===== src/rtl/fetch_mem_arbiter_pkg.sv =====
// Shared widths and types for the instruction-side fetch arbiter.
// Requester tags carry {opcode, mshr index, txn id}; memory tags prepend the requester id.
package fetch_mem_arbiter_pkg;

    localparam int ADDR_WIDTH              = 32;
    localparam int FETCH_DATA_WIDTH        = 64;
    localparam int ICACHE_REQ_OPCODE_WIDTH = 2;
    localparam int MSHR_ENTRY_INDEX_WIDTH  = 2;
    localparam int ROB_ENTRY_ID_WIDTH      = 4;

    localparam int FETCH_ARB_NUM_REQ   = 2;
    localparam int FETCH_ARB_TAG_WIDTH = ICACHE_REQ_OPCODE_WIDTH + MSHR_ENTRY_INDEX_WIDTH
                                       + ROB_ENTRY_ID_WIDTH;

    typedef struct packed {
        logic [ADDR_WIDTH-1:0]          addr;
        logic [FETCH_ARB_TAG_WIDTH-1:0] tag;
    } fetch_arb_req_t;

endpackage


===== src/rtl/fetch_arb_rr2.sv =====
// Two-way round-robin grant; the pointer moves past the winner only when a grant is accepted.
module fetch_arb_rr2
    import fetch_mem_arbiter_pkg::*;
(
    input  logic                         clk,
    input  logic                         rst,
    input  logic [FETCH_ARB_NUM_REQ-1:0] req_i,
    input  logic                         en_i,
    output logic [FETCH_ARB_NUM_REQ-1:0] rdy_o
);

    logic                         ptr_q;
    logic                         ptr_d;
    logic [FETCH_ARB_NUM_REQ-1:0] grant;
    logic                         accept;

    always_comb begin
        grant = req_i;
        if (req_i == 2'b11) begin
            grant = ptr_q ? 2'b10 : 2'b01;
        end
    end

    assign rdy_o  = en_i ? grant : 2'b00;
    assign accept = |(req_i & rdy_o);
    assign ptr_d  = accept ? ~rdy_o[1] : ptr_q;

    always_ff @(posedge clk or posedge rst) begin
        if (rst) begin
            ptr_q <= 1'b0;
        end else begin
            ptr_q <= ptr_d;
        end
    end

endmodule


===== src/rtl/fetch_mem_arbiter.sv =====
// Arbitrates the ICache miss path and the prefetcher onto one memory fetch port,
// with a one-entry output register, credit-limited issue and tag-routed responses.
module fetch_mem_arbiter
    import fetch_mem_arbiter_pkg::*;
#(
    parameter int ADDR_W          = ADDR_WIDTH,
    parameter int TAG_W           = ICACHE_REQ_OPCODE_WIDTH + MSHR_ENTRY_INDEX_WIDTH
                                  + ROB_ENTRY_ID_WIDTH,
    parameter int DATA_W          = FETCH_DATA_WIDTH,
    parameter int MAX_OUTSTANDING = 4,
    localparam int CNT_W          = $clog2(MAX_OUTSTANDING + 1)
) (
    input  logic                                  clk,
    input  logic                                  rst,
    input  logic [FETCH_ARB_NUM_REQ-1:0]          req_vld,
    output logic [FETCH_ARB_NUM_REQ-1:0]          req_rdy,
    input  logic [FETCH_ARB_NUM_REQ-1:0][ADDR_W-1:0] req_addr,
    input  logic [FETCH_ARB_NUM_REQ-1:0][TAG_W-1:0]  req_tag,
    output logic [FETCH_ARB_NUM_REQ-1:0]          ack_vld,
    input  logic [FETCH_ARB_NUM_REQ-1:0]          ack_rdy,
    output logic [DATA_W-1:0]                     ack_data,
    output logic [TAG_W-1:0]                      ack_tag,
    output logic                                  mem_req_vld,
    input  logic                                  mem_req_rdy,
    output logic [ADDR_W-1:0]                     mem_req_addr,
    output logic [TAG_W:0]                        mem_req_tag,
    input  logic                                  mem_ack_vld,
    output logic                                  mem_ack_rdy,
    input  logic [DATA_W-1:0]                     mem_ack_data,
    input  logic [TAG_W:0]                        mem_ack_tag,
    output logic [CNT_W-1:0]                      outstanding,
    output logic                                  err_underflow
);

    localparam logic [CNT_W-1:0] MAX_CNT = CNT_W'(MAX_OUTSTANDING);

    logic              vld_q, vld_d;
    logic [ADDR_W-1:0] addr_q, addr_d;
    logic [TAG_W:0]    tag_q, tag_d;
    logic [CNT_W-1:0]  cnt_q, cnt_d;
    logic              err_q, err_d;

    logic slot_free;
    logic can_issue;
    logic up_fire;
    logic win_id;
    logic ack_id;
    logic ack_fire;

    assign slot_free = !vld_q || mem_req_rdy;
    assign can_issue = slot_free && (cnt_q < MAX_CNT);

    fetch_arb_rr2 u_rr (
        .clk   (clk),
        .rst   (rst),
        .req_i (req_vld),
        .en_i  (can_issue),
        .rdy_o (req_rdy)
    );

    assign up_fire = |(req_vld & req_rdy);
    assign win_id  = req_rdy[1];

    // Output stage: hold until drained, refill in the same cycle as a drain.
    always_comb begin
        vld_d  = vld_q;
        addr_d = addr_q;
        tag_d  = tag_q;
        if (up_fire) begin
            vld_d  = 1'b1;
            addr_d = req_addr[win_id];
            tag_d  = {win_id, req_tag[win_id]};
        end else if (mem_req_rdy) begin
            vld_d  = 1'b0;
        end
    end

    // Responses are routed by the requester id echoed in the top tag bit.
    assign ack_id      = mem_ack_tag[TAG_W];
    assign ack_vld     = mem_ack_vld ? (ack_id ? 2'b10 : 2'b01) : 2'b00;
    assign mem_ack_rdy = ack_rdy[ack_id];
    assign ack_data    = mem_ack_data;
    assign ack_tag     = mem_ack_tag[TAG_W-1:0];
    assign ack_fire    = mem_ack_vld && mem_ack_rdy;

    always_comb begin
        cnt_d = cnt_q;
        err_d = err_q;
        unique case ({up_fire, ack_fire})
            2'b10: cnt_d = cnt_q + CNT_W'(1);
            2'b01: begin
                if (cnt_q == '0) begin
                    err_d = 1'b1;
                end else begin
                    cnt_d = cnt_q - CNT_W'(1);
                end
            end
            default: cnt_d = cnt_q;
        endcase
    end

    always_ff @(posedge clk or posedge rst) begin
        if (rst) begin
            vld_q <= 1'b0;
            cnt_q <= '0;
            err_q <= 1'b0;
        end else begin
            vld_q <= vld_d;
            cnt_q <= cnt_d;
            err_q <= err_d;
        end
    end

    // Address and tag are only meaningful while vld_q is set, so they skip reset.
    always_ff @(posedge clk) begin
        addr_q <= addr_d;
        tag_q  <= tag_d;
    end

    assign mem_req_vld   = vld_q;
    assign mem_req_addr  = addr_q;
    assign mem_req_tag   = tag_q;
    assign outstanding   = cnt_q;
    assign err_underflow = err_q;

endmodule

===== config.mk =====
export PLATFORM = ihp-sg13g2
export DESIGN_NAME = fetch_mem_arbiter
export DESIGN_NICKNAME = d
export VERILOG_FILES = /design/src/rtl/fetch_mem_arbiter_pkg.sv /design/src/rtl/fetch_arb_rr2.sv /design/src/rtl/fetch_mem_arbiter.sv
export SDC_FILE = /design/constraint.sdc
export NUM_CORES = 1
export LEC_CHECK = 0
export ABC_AREA = 1
export ABC_CLOCK_PERIOD_IN_PS = 3000
export BUFFER_PORTS_ARGS = -buffer_cell sg13g2_buf_2
export CORE_UTILIZATION = 42
export DETAILED_ROUTE_END_ITERATION = 12
export MAX_ROUTING_LAYER = Metal4
export PLACE_DENSITY = 0.89
export SYNTH_ARGS = -nofsm -noshare
export SYNTH_HDL_FRONTEND = slang
export SYNTH_HIERARCHICAL = 1
export SYNTH_SLANG_ARGS = --single-unit

===== constraint.sdc =====
create_clock -name clk -period 3 [get_ports clk]
set_input_delay 0.6 -clock clk [delete_from_list [all_inputs] [get_ports clk]]
set_output_delay 0.6 -clock clk [all_outputs]
set_load 0.05 [all_outputs]

==> results of run 1 <==
==> cells by family after synthesis <==
group                  count (synthesis)
AND/OR/NAND/NOR                      109
buffers and inverters                102
AO/OA/AOI/OAI                         87
flip-flops                            47
XOR/XNOR                               2
multiplexers                           1
other                                  1
==> layout by cell type, fill, tap and decap left out, drive strengths merged <==
| cell type | count |
|---|---|
| nand2b | 41 |
| mux2 | 1 |
| xnor2 | 1 |
| inv | 13 |
| xor2 | 1 |
| nand4 | 2 |
| buf | 173 |
| nand3 | 3 |
| dfrbpq | 47 |
| tiehi | 41 |
| a21o | 1 |
| nor2 | 44 |
| o21ai | 41 |
| a21oi | 45 |
| nand2 | 18 |
| nor2b | 1 |
==> layer usage <==
metal	share of wire	wire [µm]
Metal2	0.56	6080
Metal3	0.43	4690
Metal4	0.014	151
Metal5	0	0
==> flip-flops by register name (all words and copies together), names as in the netlist <==
| register | cells |
|---|---|
| outstanding | 3 |
| mem_req_addr | 32 |
| mem_req_tag | 9 |
| u_rr/ptr_q | 1 |
| mem_req_vld | 1 |
| err_underflow | 1 |
==> where the power goes <==
group	switching (mW)	internal [mW]
registers	0.105	1.23
clock network	0.129	0.111
logic	0.850	0.360
total	1.08	1.70
==> path summary, 6_finish.rpt <==
path,to,slack (ns)
max reg2reg,mem_req_addr[6],1.22
min in group asynchronous,u_rr/ptr_q,0.57
min reg2reg,err_underflow,0.29
min,err_underflow,0.29
max in group asynchronous,outstanding[1],2.29
max,req_rdy[1],0.98
==> worst reg2reg max path, delay by kind of cell (launching register included) <==
family / cells / stage delay (ns)
buffers and inverters: 4 / 0.72
AOI/OAI and AO/OA: 4 / 0.54
DFF: 1 / 0.21
and+or+nand+nor: 2 / 0.18
==> through the flow <==
step | total power [mW] | cell area, µm² | utilization
2_1_floorplan | 2.26 | 5090 | -
3_5_place_dp | 2.56 | 5850 | 0.538
4_1_cts | 2.80 | 5980 | 0.550
3_3_place_gp | 2.52 | 5850 | 0.538
6_report | 2.78 | 5980 | 0.550
5_1_grt | 2.94 | 5980 | 0.550
==> area by class of cell <==
| cell class | instances | area share |
|---|---|---|
| clock buffers | 9 | 0.0218 |
| clock inverters | 1 | 0.000910 |
| inverters | 12 | 0.0112 |
| multi-input cells | 199 | 0.290 |
| flip-flops and latches | 47 | 0.385 |
| tie cells | 41 | 0.0497 |
| repair buffers | 164 | 0.241 |
==> out/metrics.csv, run 1 <==
metric,value,unit
H-tree depth,3,
area of the multi-input gates,1740,µm²
Die H,142,µm
WP buf/inv,3,
Slew @ Worst Pin,0.303,ns
Yosys top cell area share,0.480,
top-count cell post-synth,buf_1,
Setup TNS,0,ns
Placer Congestion,0.732,
CTS tree,built,
share of cells above drive strength 1,0.326,
CP Depth,6,
Top delay family on crit path,compound AO/OA/AOI/OAI gates,
initial antenna violation count,0,
DR pass1 iterations,4,
Hold Crit Start,err_underflow,
final worst-path setup slack,0.976,ns
Worst setup EP type,primary output,
"Clk Latency, worst-skew pair",0.23,ns
CTS root buf,buf_4,
Static Leak,330,nW
Placement Setup Slack,0.752,ns
Num Clock Sinks,47,
MaxCap Viol Count,0,
Final #Nets,635,
Std-Cell Rows,27,
Mean Syn Cell Area,13.7,µm²
DRC viols,0,
WHS,0.292,ns
P per Cell Area,465,nW/µm²
reg2reg path depth,10,
Post-Route WL,10900,µm
CTS buffer count,9,
vias in the first global route,2498,
via count,2420,
dpl hpwl,9360,µm
port bufs,139,
die width,142,µm
DP Cell Count,463,
min Tclk post-route,2.02,ns
GR Overflow Total,0,
post-CTS setup buffers,0,
remaining antenna violation count after routing,0,
DIE AREA,20100,µm²
post-synthesis cell area,4800,µm²
hold depth,1,
FILL cells,664,
tap cells,0,
worst-path fanout max,8,
Total GRT Usage,0.102,
period utilisation layout,0.675,
max incr delay on CP,0.26,ns
Max transition margin,0.879,
register bit count reported by yosys,47,
worst hold path type,register to register,
Setup crit start,mem_req_rdy,
slowest CP cell,a21oi_1,
startpoint types,input pin,
Max Buffers Root-to-Sink,2,
xor/xnor share of the synthesized area,0.00605,
Worst IR Drop VDD,5.32,mV
Synth Flop Type,dfrbpq_1,
Syn. warnings,4,
I/O pin total,284,
Synth-to-Final Area Change,24.8,%
complex-gate fraction of the synthesized area,0.165,
status,"finished, final reports clean",
post-DR wirelength/cell,23.1,µm
Layout Cells excl Fill,473,
Yosys top cell by area,dfrbpq_1,
RSZ-0062 raised after global routing,false,
CTS Hold Buffers Added,0,
# resized after CTS,0,
Setup CP Type,input pin to primary output,
simple-gate area share of the yosys netlist,0.187,
crit path cell chain,"buf_2, inv_1, a21oi_1, nand2_2, a21oi_1, buf_2",
Metal3 usage,0.110,
synth cell count leaders,"83 x buf_1, 47 x dfrbpq_1, 45 x a21oi_1",
synth unique cells,20,
final setup violation count,0,
arrival time at the worst endpoint,1.42,ns
max-slew violation count,0,
"Data required, critical path",2.40,ns
gr busiest metal,Metal2,
"Seq/Total Area, Yosys",0.480,
largest net degree at the start of global routing,9,
"top cells by area, synth","dfrbpq_1 48%, buf_1 13%, a21oi_1 8.5%",
Core Region,10900,µm²
Starting Density,0.441,
Avg Vias per Cell,5.12,
Metal2 Use GR,0.192,
RR Startpoint,outstanding[2],
clock slew at reported path FFs,0.05,ns
Worst Skew,0.00487,ns
pins over their fanout limit,0,
mux contribution to synthesized area,0.00378,
first-iteration detailed-routing DRC count,110,
diode count,0,
Syn Inst Count,349,
Final Hold Viols,0,
main combinational cell family by area after synthesis,simple AND/OR/NAND/NOR gates,
Metal4 Use GR,0.00300,
Max Freq,494,MHz
FF+latch area,2300,µm²
first-pass GRT wire length,16400,µm
No activity file was read; power rests on OpenSTA's default activity.
==> run 2, diff against run 1 <==
Settings changed: ABC_AREA 1 to 0, ABC_CLOCK_PERIOD_IN_PS 3000 to 1800, CORE_UTILIZATION 42 to 35, PLACE_DENSITY 0.89 to 0.8.
Clock period 3 ns to 1.8 ns, I/O delays scaled along.
==> run 2 against run 1 <==
  * Synthesized area down 0.76%
  * Combinational power grew 59%
  * Clock skew rose by 0.0043 ns
  * Core utilization decreased by 9.3 points
  * Cell count fell by 0.85%
  * Via count is 0.54% lower
  * Power grew 63%
  * Sequential power rose by 67%
  * Synthesized cell count fell by 2.3%
  * Highest routed layer unchanged
==> out/metrics.csv, run 2 <==
metric,value,unit,change
DRC viols,0,,unchanged
post-DR wirelength/cell,23.7,µm,+2.9%
crit path capture,mem_req_addr[12],,
via count,2407,,-0.54%
synth cell count leaders,"80 x buf_1, 47 x a21oi_1, 47 x dfrbpq_1",,
Die H,152,µm,+6.9%
tap cells,0,,unchanged
RR Startpoint,outstanding[2],,
RSZ-0062 raised after global routing,false,,
Worst Skew,0.00921,ns,+0.00434 ns
CP Depth,9,,+3
P_sw,1.74,mW,+61%
min Tclk post-route,1.42,ns,
reg2reg path depth,9,,-1
Clk pwr share,0.090,,+0.003
max incr delay on CP,0.26,ns,about the same
clock slew at reported path FFs,0.05,ns,about the same
arrival time at the worst endpoint,1.52,ns,+0.10 ns
DIE AREA,23000,µm²,+14%
Worst setup EP type,register,,
max FFs per register,32,,unchanged
largest net degree at the start of global routing,9,,unchanged
Max Freq,702,MHz,
startpoint types,register,,
CTS root buf,buf_4,,
port bufs,139,,unchanged
Yosys top cell by area,dfrbpq_1,,
worst hold path type,input pin to register,,
post-synthesis cell area,4760,µm²,-0.76%
CTS tree,built,,
initial antenna violation count,0,,unchanged
max-slew violation count,0,,unchanged
period utilisation layout,0.792,,
power share of the sequential group,0.488,,+0.010
Setup CP Type,register to register,,
Worst IR Drop VDD,9.98,mV,+88%
Starting Density,0.361,,-0.0796
top-count cell post-synth,buf_1,,
"Seq/Total Area, Yosys",0.484,,+0.00367
slowest CP cell,dfrbpq_1,,
Syn Inst Count,341,,-2.3%
post-CTS setup buffers,0,,unchanged
Post-Route WL,11100,µm,+2.0%
switching share of total power,0.383,,-0.00621
Final #Nets,631,,-0.63%
MaxCap Viol Count,0,,unchanged
worst reg-to-reg setup slack,0.38,ns,-0.84 ns
worst-path fanout max,8,,unchanged
diode count,0,,unchanged
CTS buffer count,9,,unchanged
first-pass GRT wire length,17000,µm,+3.5%
most frequent cells in the layout,"140 x buf_2, 47 x a21oi_1, 47 x dfrbpq_1",,
# resized after CTS,0,,unchanged
Static Leak,477,nW,+45%
crit path cell chain,"a21oi_1, and2_1, and2_1, a22oi_1, buf_8, buf_1, buf_1, nand2_1, o21ai_1",,
final instance area,6020,µm²,+0.55%
reg2reg end,mem_req_addr[12],,
Placer Congestion,0.725,,-0.97%
share of cells above drive strength 1,0.326,,+0.000645
Mean Syn Cell Area,14.0,µm²,+1.6%
Slew @ Worst Pin,0.225,ns,-0.0781 ns
register bit count reported by yosys,47,,unchanged
synth unique cells,21,,+5.0%
first-iteration detailed-routing DRC count,116,,+5.5%
CTS Hold Buffers Added,0,,unchanged
Setup crit start,outstanding[2],,
WHS,0.270,ns,-0.0225 ns
H-tree depth,3,,unchanged
Final Util,0.457,,-0.0935
DR pass1 iterations,4,,unchanged
vias in the first global route,2628,,+5.2%
Yosys top cell area share,0.484,,+0.00367
Num Clock Sinks,47,,unchanged
remaining antenna violation count after routing,0,,unchanged
total power,4.54,mW,+63%
Max Buffers Root-to-Sink,2,,unchanged
pins over their fanout limit,0,,unchanged
placed cell areas,5880,µm²,+0.56%
Syn. warnings,4,,unchanged
Setup TNS,0,ns,unchanged
WP buf/inv,3,,unchanged
GR Overflow Total,0,,unchanged
Synth-to-Final Area Change,26.4,%,
I/O pin total,284,,unchanged
Core Region,13200,µm²,+21%
status,"finished, final reports clean",,
Synth Flop Type,dfrbpq_1,,
"Data required, critical path",1.90,ns,-0.50 ns
dpl hpwl,9520,µm,+1.7%
Total GRT Usage,0.0904,,-0.0119
Max transition margin,0.910,,+0.0311
final setup violation count,0,,unchanged
Top delay family on crit path,buffers and inverters,,
die width,152,µm,+6.9%
"top cells by area, synth","dfrbpq_1 48%, buf_1 12%, a21oi_1 9.0%",,
P per Cell Area,755,nW/µm²,+62%
Avg Vias per Cell,5.13,,+0.31%
Final Hold Viols,0,,unchanged
Std-Cell Rows,30,,+11%
"Clk Latency, worst-skew pair",0.23,ns,about the same
Hold Crit Start,mem_req_rdy,,
Internal Pwr Total,2.80,mW,+65%
"commonest non-fill, non-tap cell in the layout",buf_2,,
combinational power share,0.422,,-0.013
[run 2: worst reg2reg max path, stage delays in order (launching register included)]
cell,delay (ns)
dfrbpq_1,0.26
a21oi_1,0.09
and2_1,0.11
and2_1,0.11
a22oi_1,0.15
buf_8,0.12
buf_1,0.15
buf_1,0.18
nand2_1,0.08
o21ai_1,0.05
[run 2: per-stage QoR]
step           instances  worst slack [ns]
2_1_floorplan        381             0.162
3_3_place_gp         459             0.284
3_5_place_dp         459             0.160
4_1_cts              469             0.364
5_1_grt              469             0.222
6_report             469             0.375
[run 2: worst min-delay path by stage]
stage,to,depth (start not counted)
floorplan,u_rr/ptr_q,1
global placement,mem_req_tag[0],2
finish,mem_req_vld,2
detailed placement,mem_req_addr[13],2
global route,mem_req_vld,2
CTS,mem_req_vld,2
[run 2: kinds of logic (layout without fill, tap and decap cells)]
group	Yosys count	in the layout	synth area share
AO/OA/AOI/OAI	96	96	0.186
flip-flops	47	47	0.484
buffers and inverters	97	185	0.150
other	1	41	0.00153
multiplexers	1	1	0.00419
AND/OR/NAND/NOR	99	99	0.174
[run 2: layout make-up]
cell class / count / area (µm²)
Sequential cell: 47 / 2300
Multi-Input combinational cell: 196 / 1740
Inverter: 6 / 32.7
Fill cell: 826 / 7160
Clock buffer: 9 / 131
Clock inverter: 1 / 5.44
Timing Repair Buffer: 169 / 1510
Tie cell: 41 / 298
[run 2: per-layer routing]
metal	wire length, µm	GRT usage
Metal5	0	-
Metal4	248	0.00237
Metal3	5200	0.111
Metal2	5690	0.152
[run 2: power groups by stage]
stage | Clock (mW) | Combinational, mW | Sequential (mW)
6_report | 0.408 | 1.92 | 2.22
3_3_place_gp | 0 | 1.90 | 2.22
3_5_place_dp | 0 | 1.94 | 2.24
2_1_floorplan | 0 | 0.732 | 2.95
4_1_cts | 0.427 | 1.94 | 2.22
5_1_grt | 0.468 | 2.07 | 2.26
==> run 3, diff against run 2 <==
Settings changed: ABC_AREA 0 to 1, ABC_CLOCK_PERIOD_IN_PS 1800 to 1410, CORE_UTILIZATION 35 to 39, PLACE_DENSITY 0.8 to 0.84.
Clock period 1.8 ns to 1.41 ns, I/O delays scaled along.
==> run 3 against run 2 <==
  * Die area fell by 7.4%
  * Critical endpoint is now req_rdy[1]
  * Sequential power rose by 27%
  * Clock skew fell by 0.0032 ns
  * Global-route usage rose by 0.76 points
  * Largest cell class unchanged
  * First-iteration DRC count rose by 59%
  * Clock power rose by 44%
  * Core utilization rose by 7.2 points
  * Worst hold slack got worse by 0.016 ns
  * Combinational power rose by 40%
  * Cell count rose by 3.0%
  * Power rose by 34%
  * Final area rose by 2.7%
  * Highest routed layer unchanged
==> out/metrics.csv, run 3 (synthesis results as in run 1) <==
metric,value,unit,change
MaxCap Viol Count,0,,unchanged
via count,2432,,+1.0%
# resized after CTS,0,,unchanged
Layout Cells excl Fill,483,,+3.0%
total power,6.11,mW,+34%
Total GRT Usage,0.0980,,+0.00757
port bufs,139,,unchanged
CTS Hold Buffers Added,0,,unchanged
min Tclk post-route,1.31,ns,
Placer Congestion,0.743,,+2.5%
Setup TNS,0,ns,unchanged
Num Clock Sinks,47,,unchanged
Placement Setup Slack,0.0499,ns,-0.110 ns
"Clk Latency, worst-skew pair",0.23,ns,about the same
first-iteration detailed-routing DRC count,185,,+59%
Avg Vias per Cell,5.04,,-1.9%
worst-path fanout max,7,,-1
Post-Route WL,11300,µm,+1.6%
max-slew violation count,0,,unchanged
DP Cell Count,467,,+1.7%
period utilisation layout,0.931,,
Core Region,11700,µm²,-11%
Max transition margin,0.916,,+0.00580
DRC viols,0,,unchanged
DR pass1 iterations,4,,unchanged
worst hold path type,input pin to async pin,,
Worst Skew,0.00597,ns,-0.00324 ns
final instance area,6180,µm²,+2.7%
share of cells above drive strength 1,0.360,,+0.0340
Worst IR Drop VDD,8.14,mV,-19%
H-tree depth,3,,unchanged
dpl hpwl,9630,µm,+1.1%
Die H,146,µm,-3.8%
status,"finished, final reports clean",,
diode count,0,,unchanged
Max Freq,762,MHz,
Final Hold Viols,0,,unchanged
Slew @ Worst Pin,0.210,ns,-0.0146 ns
remaining antenna violation count after routing,0,,unchanged
arrival time at the worst endpoint,1.03,ns,-0.49 ns
vias in the first global route,2556,,-2.7%
I/O pin total,284,,unchanged
CTS tree,built,,
Worst setup EP type,primary output,,
DIE AREA,21300,µm²,-7.4%
Static Leak,379,nW,-20%
startpoint types,register,,
Final #Nets,639,,+1.3%
"commonest non-fill, non-tap cell in the layout",buf_2,,
tap cells,0,,unchanged
P per Cell Area,989,nW/µm²,+31%
CTS buffer count,9,,unchanged
post-DR wirelength/cell,23.4,µm,-1.3%
pins over their fanout limit,0,,unchanged
GR Overflow Total,0,,unchanged
most frequent cells in the layout,"147 x buf_2, 45 x dfrbpq_1, 44 x nor2_1",,
RSZ-0062 raised after global routing,false,,
final worst-path setup slack,0.0979,ns,-0.277 ns
CTS root buf,buf_4,,
clock slew at reported path FFs,0.04,ns,about the same
Starting Density,0.410,,+0.0491
final setup violation count,0,,unchanged
post-CTS setup buffers,0,,unchanged
"Data required, critical path",1.13,ns,-0.77 ns
Std-Cell Rows,28,,-6.7%
first-pass GRT wire length,16800,µm,-1.3%
max FFs per register,32,,unchanged
placed cell areas,6000,µm²,+2.0%
largest net degree at the start of global routing,9,,unchanged
die width,146,µm,-3.8%
initial antenna violation count,0,,unchanged
Max Buffers Root-to-Sink,2,,unchanged
Synth-to-Final Area Change,28.8,%,
Setup CP Type,register to primary output,,
run 3: cell types whose count changed in the layout (fill, tap and decap cells not counted), sizes merged, moves of 3 or more:
cell / before / now
buf: 178 / 183
inv: 7 / 13
nand2: 43 / 18
nor2: 1 / 44
o21ai: 44 / 41
and2: 4 / 0
nand2b: 3 / 41
nor2b: 42 / 1
a22oi: 3 / 0
run 3: path summary, 6_finish.rpt:
| check | startpoint | end | slack (ns) | cells past startpoint |
|---|---|---|---|---|
| hold / removal | rst | u_rr/ptr_q | 0.25 | 2 |
| setup reg to reg | mem_req_vld | mem_req_addr[31] | 0.23 | 9 |
| hold reg to reg | err_underflow | err_underflow | 0.29 | 1 |
| max in group asynchronous | rst | outstanding[2] | 1.03 | 2 |
| min in group clk | req_addr[20] | mem_req_addr[20] | 0.27 | 3 |
| setup / recovery | mem_req_vld | req_rdy[1] | 0.1 | 5 |
run 3: layout make-up:
type | count | area (µm²)
clock buffers | 15 | 174
clock inverters | 1 | 5.44
fillers | 684 | 5510
inverters | 12 | 68.9
multi-input cells | 199 | 1760
flip-flops and latches | 47 | 2310
tie cells | 41 | 298
repair buffers | 168 | 1570
run 3: critical path, stage by stage (launching register included):
cell	delay, ns
dfrbpq_2	0.20
a21oi_2	0.10
nand2_2	0.08
a21oi_2	0.09
buf_2	0.15
buf_2	0.18
run 3: report_power, final:
| group | switching, mW | total [mW] | internal (mW) |
|---|---|---|---|
| Combinational | 1.83 | 2.69 | 0.856 |
| Clock | 0.302 | 0.586 | 0.285 |
| Sequential | 0.221 | 2.83 | 2.61 |
run 3: stage by stage:
| step | hold WS [ns] | utilization |
|---|---|---|
| after global placement | 0.277 | 0.513 |
| after global routing | 0.228 | 0.529 |
| after detailed placement | 0.282 | 0.513 |
| after floorplan | 0.292 | - |
| final | 0.254 | 0.529 |
| after CTS | 0.241 | 0.529 |
run 3: metal layers:
| metal | share of wire | wire, µm | up-vias | track usage |
|---|---|---|---|---|
| Metal5 | 0 | 0 | - | - |
| Metal4 | 0.020 | 225 | 0 | 0.00411 |
| Metal3 | 0.42 | 4720 | 58 | 0.104 |
| Metal2 | 0.56 | 6370 | 1058 | 0.184 |
| Metal1 | - | - | 1316 | - |
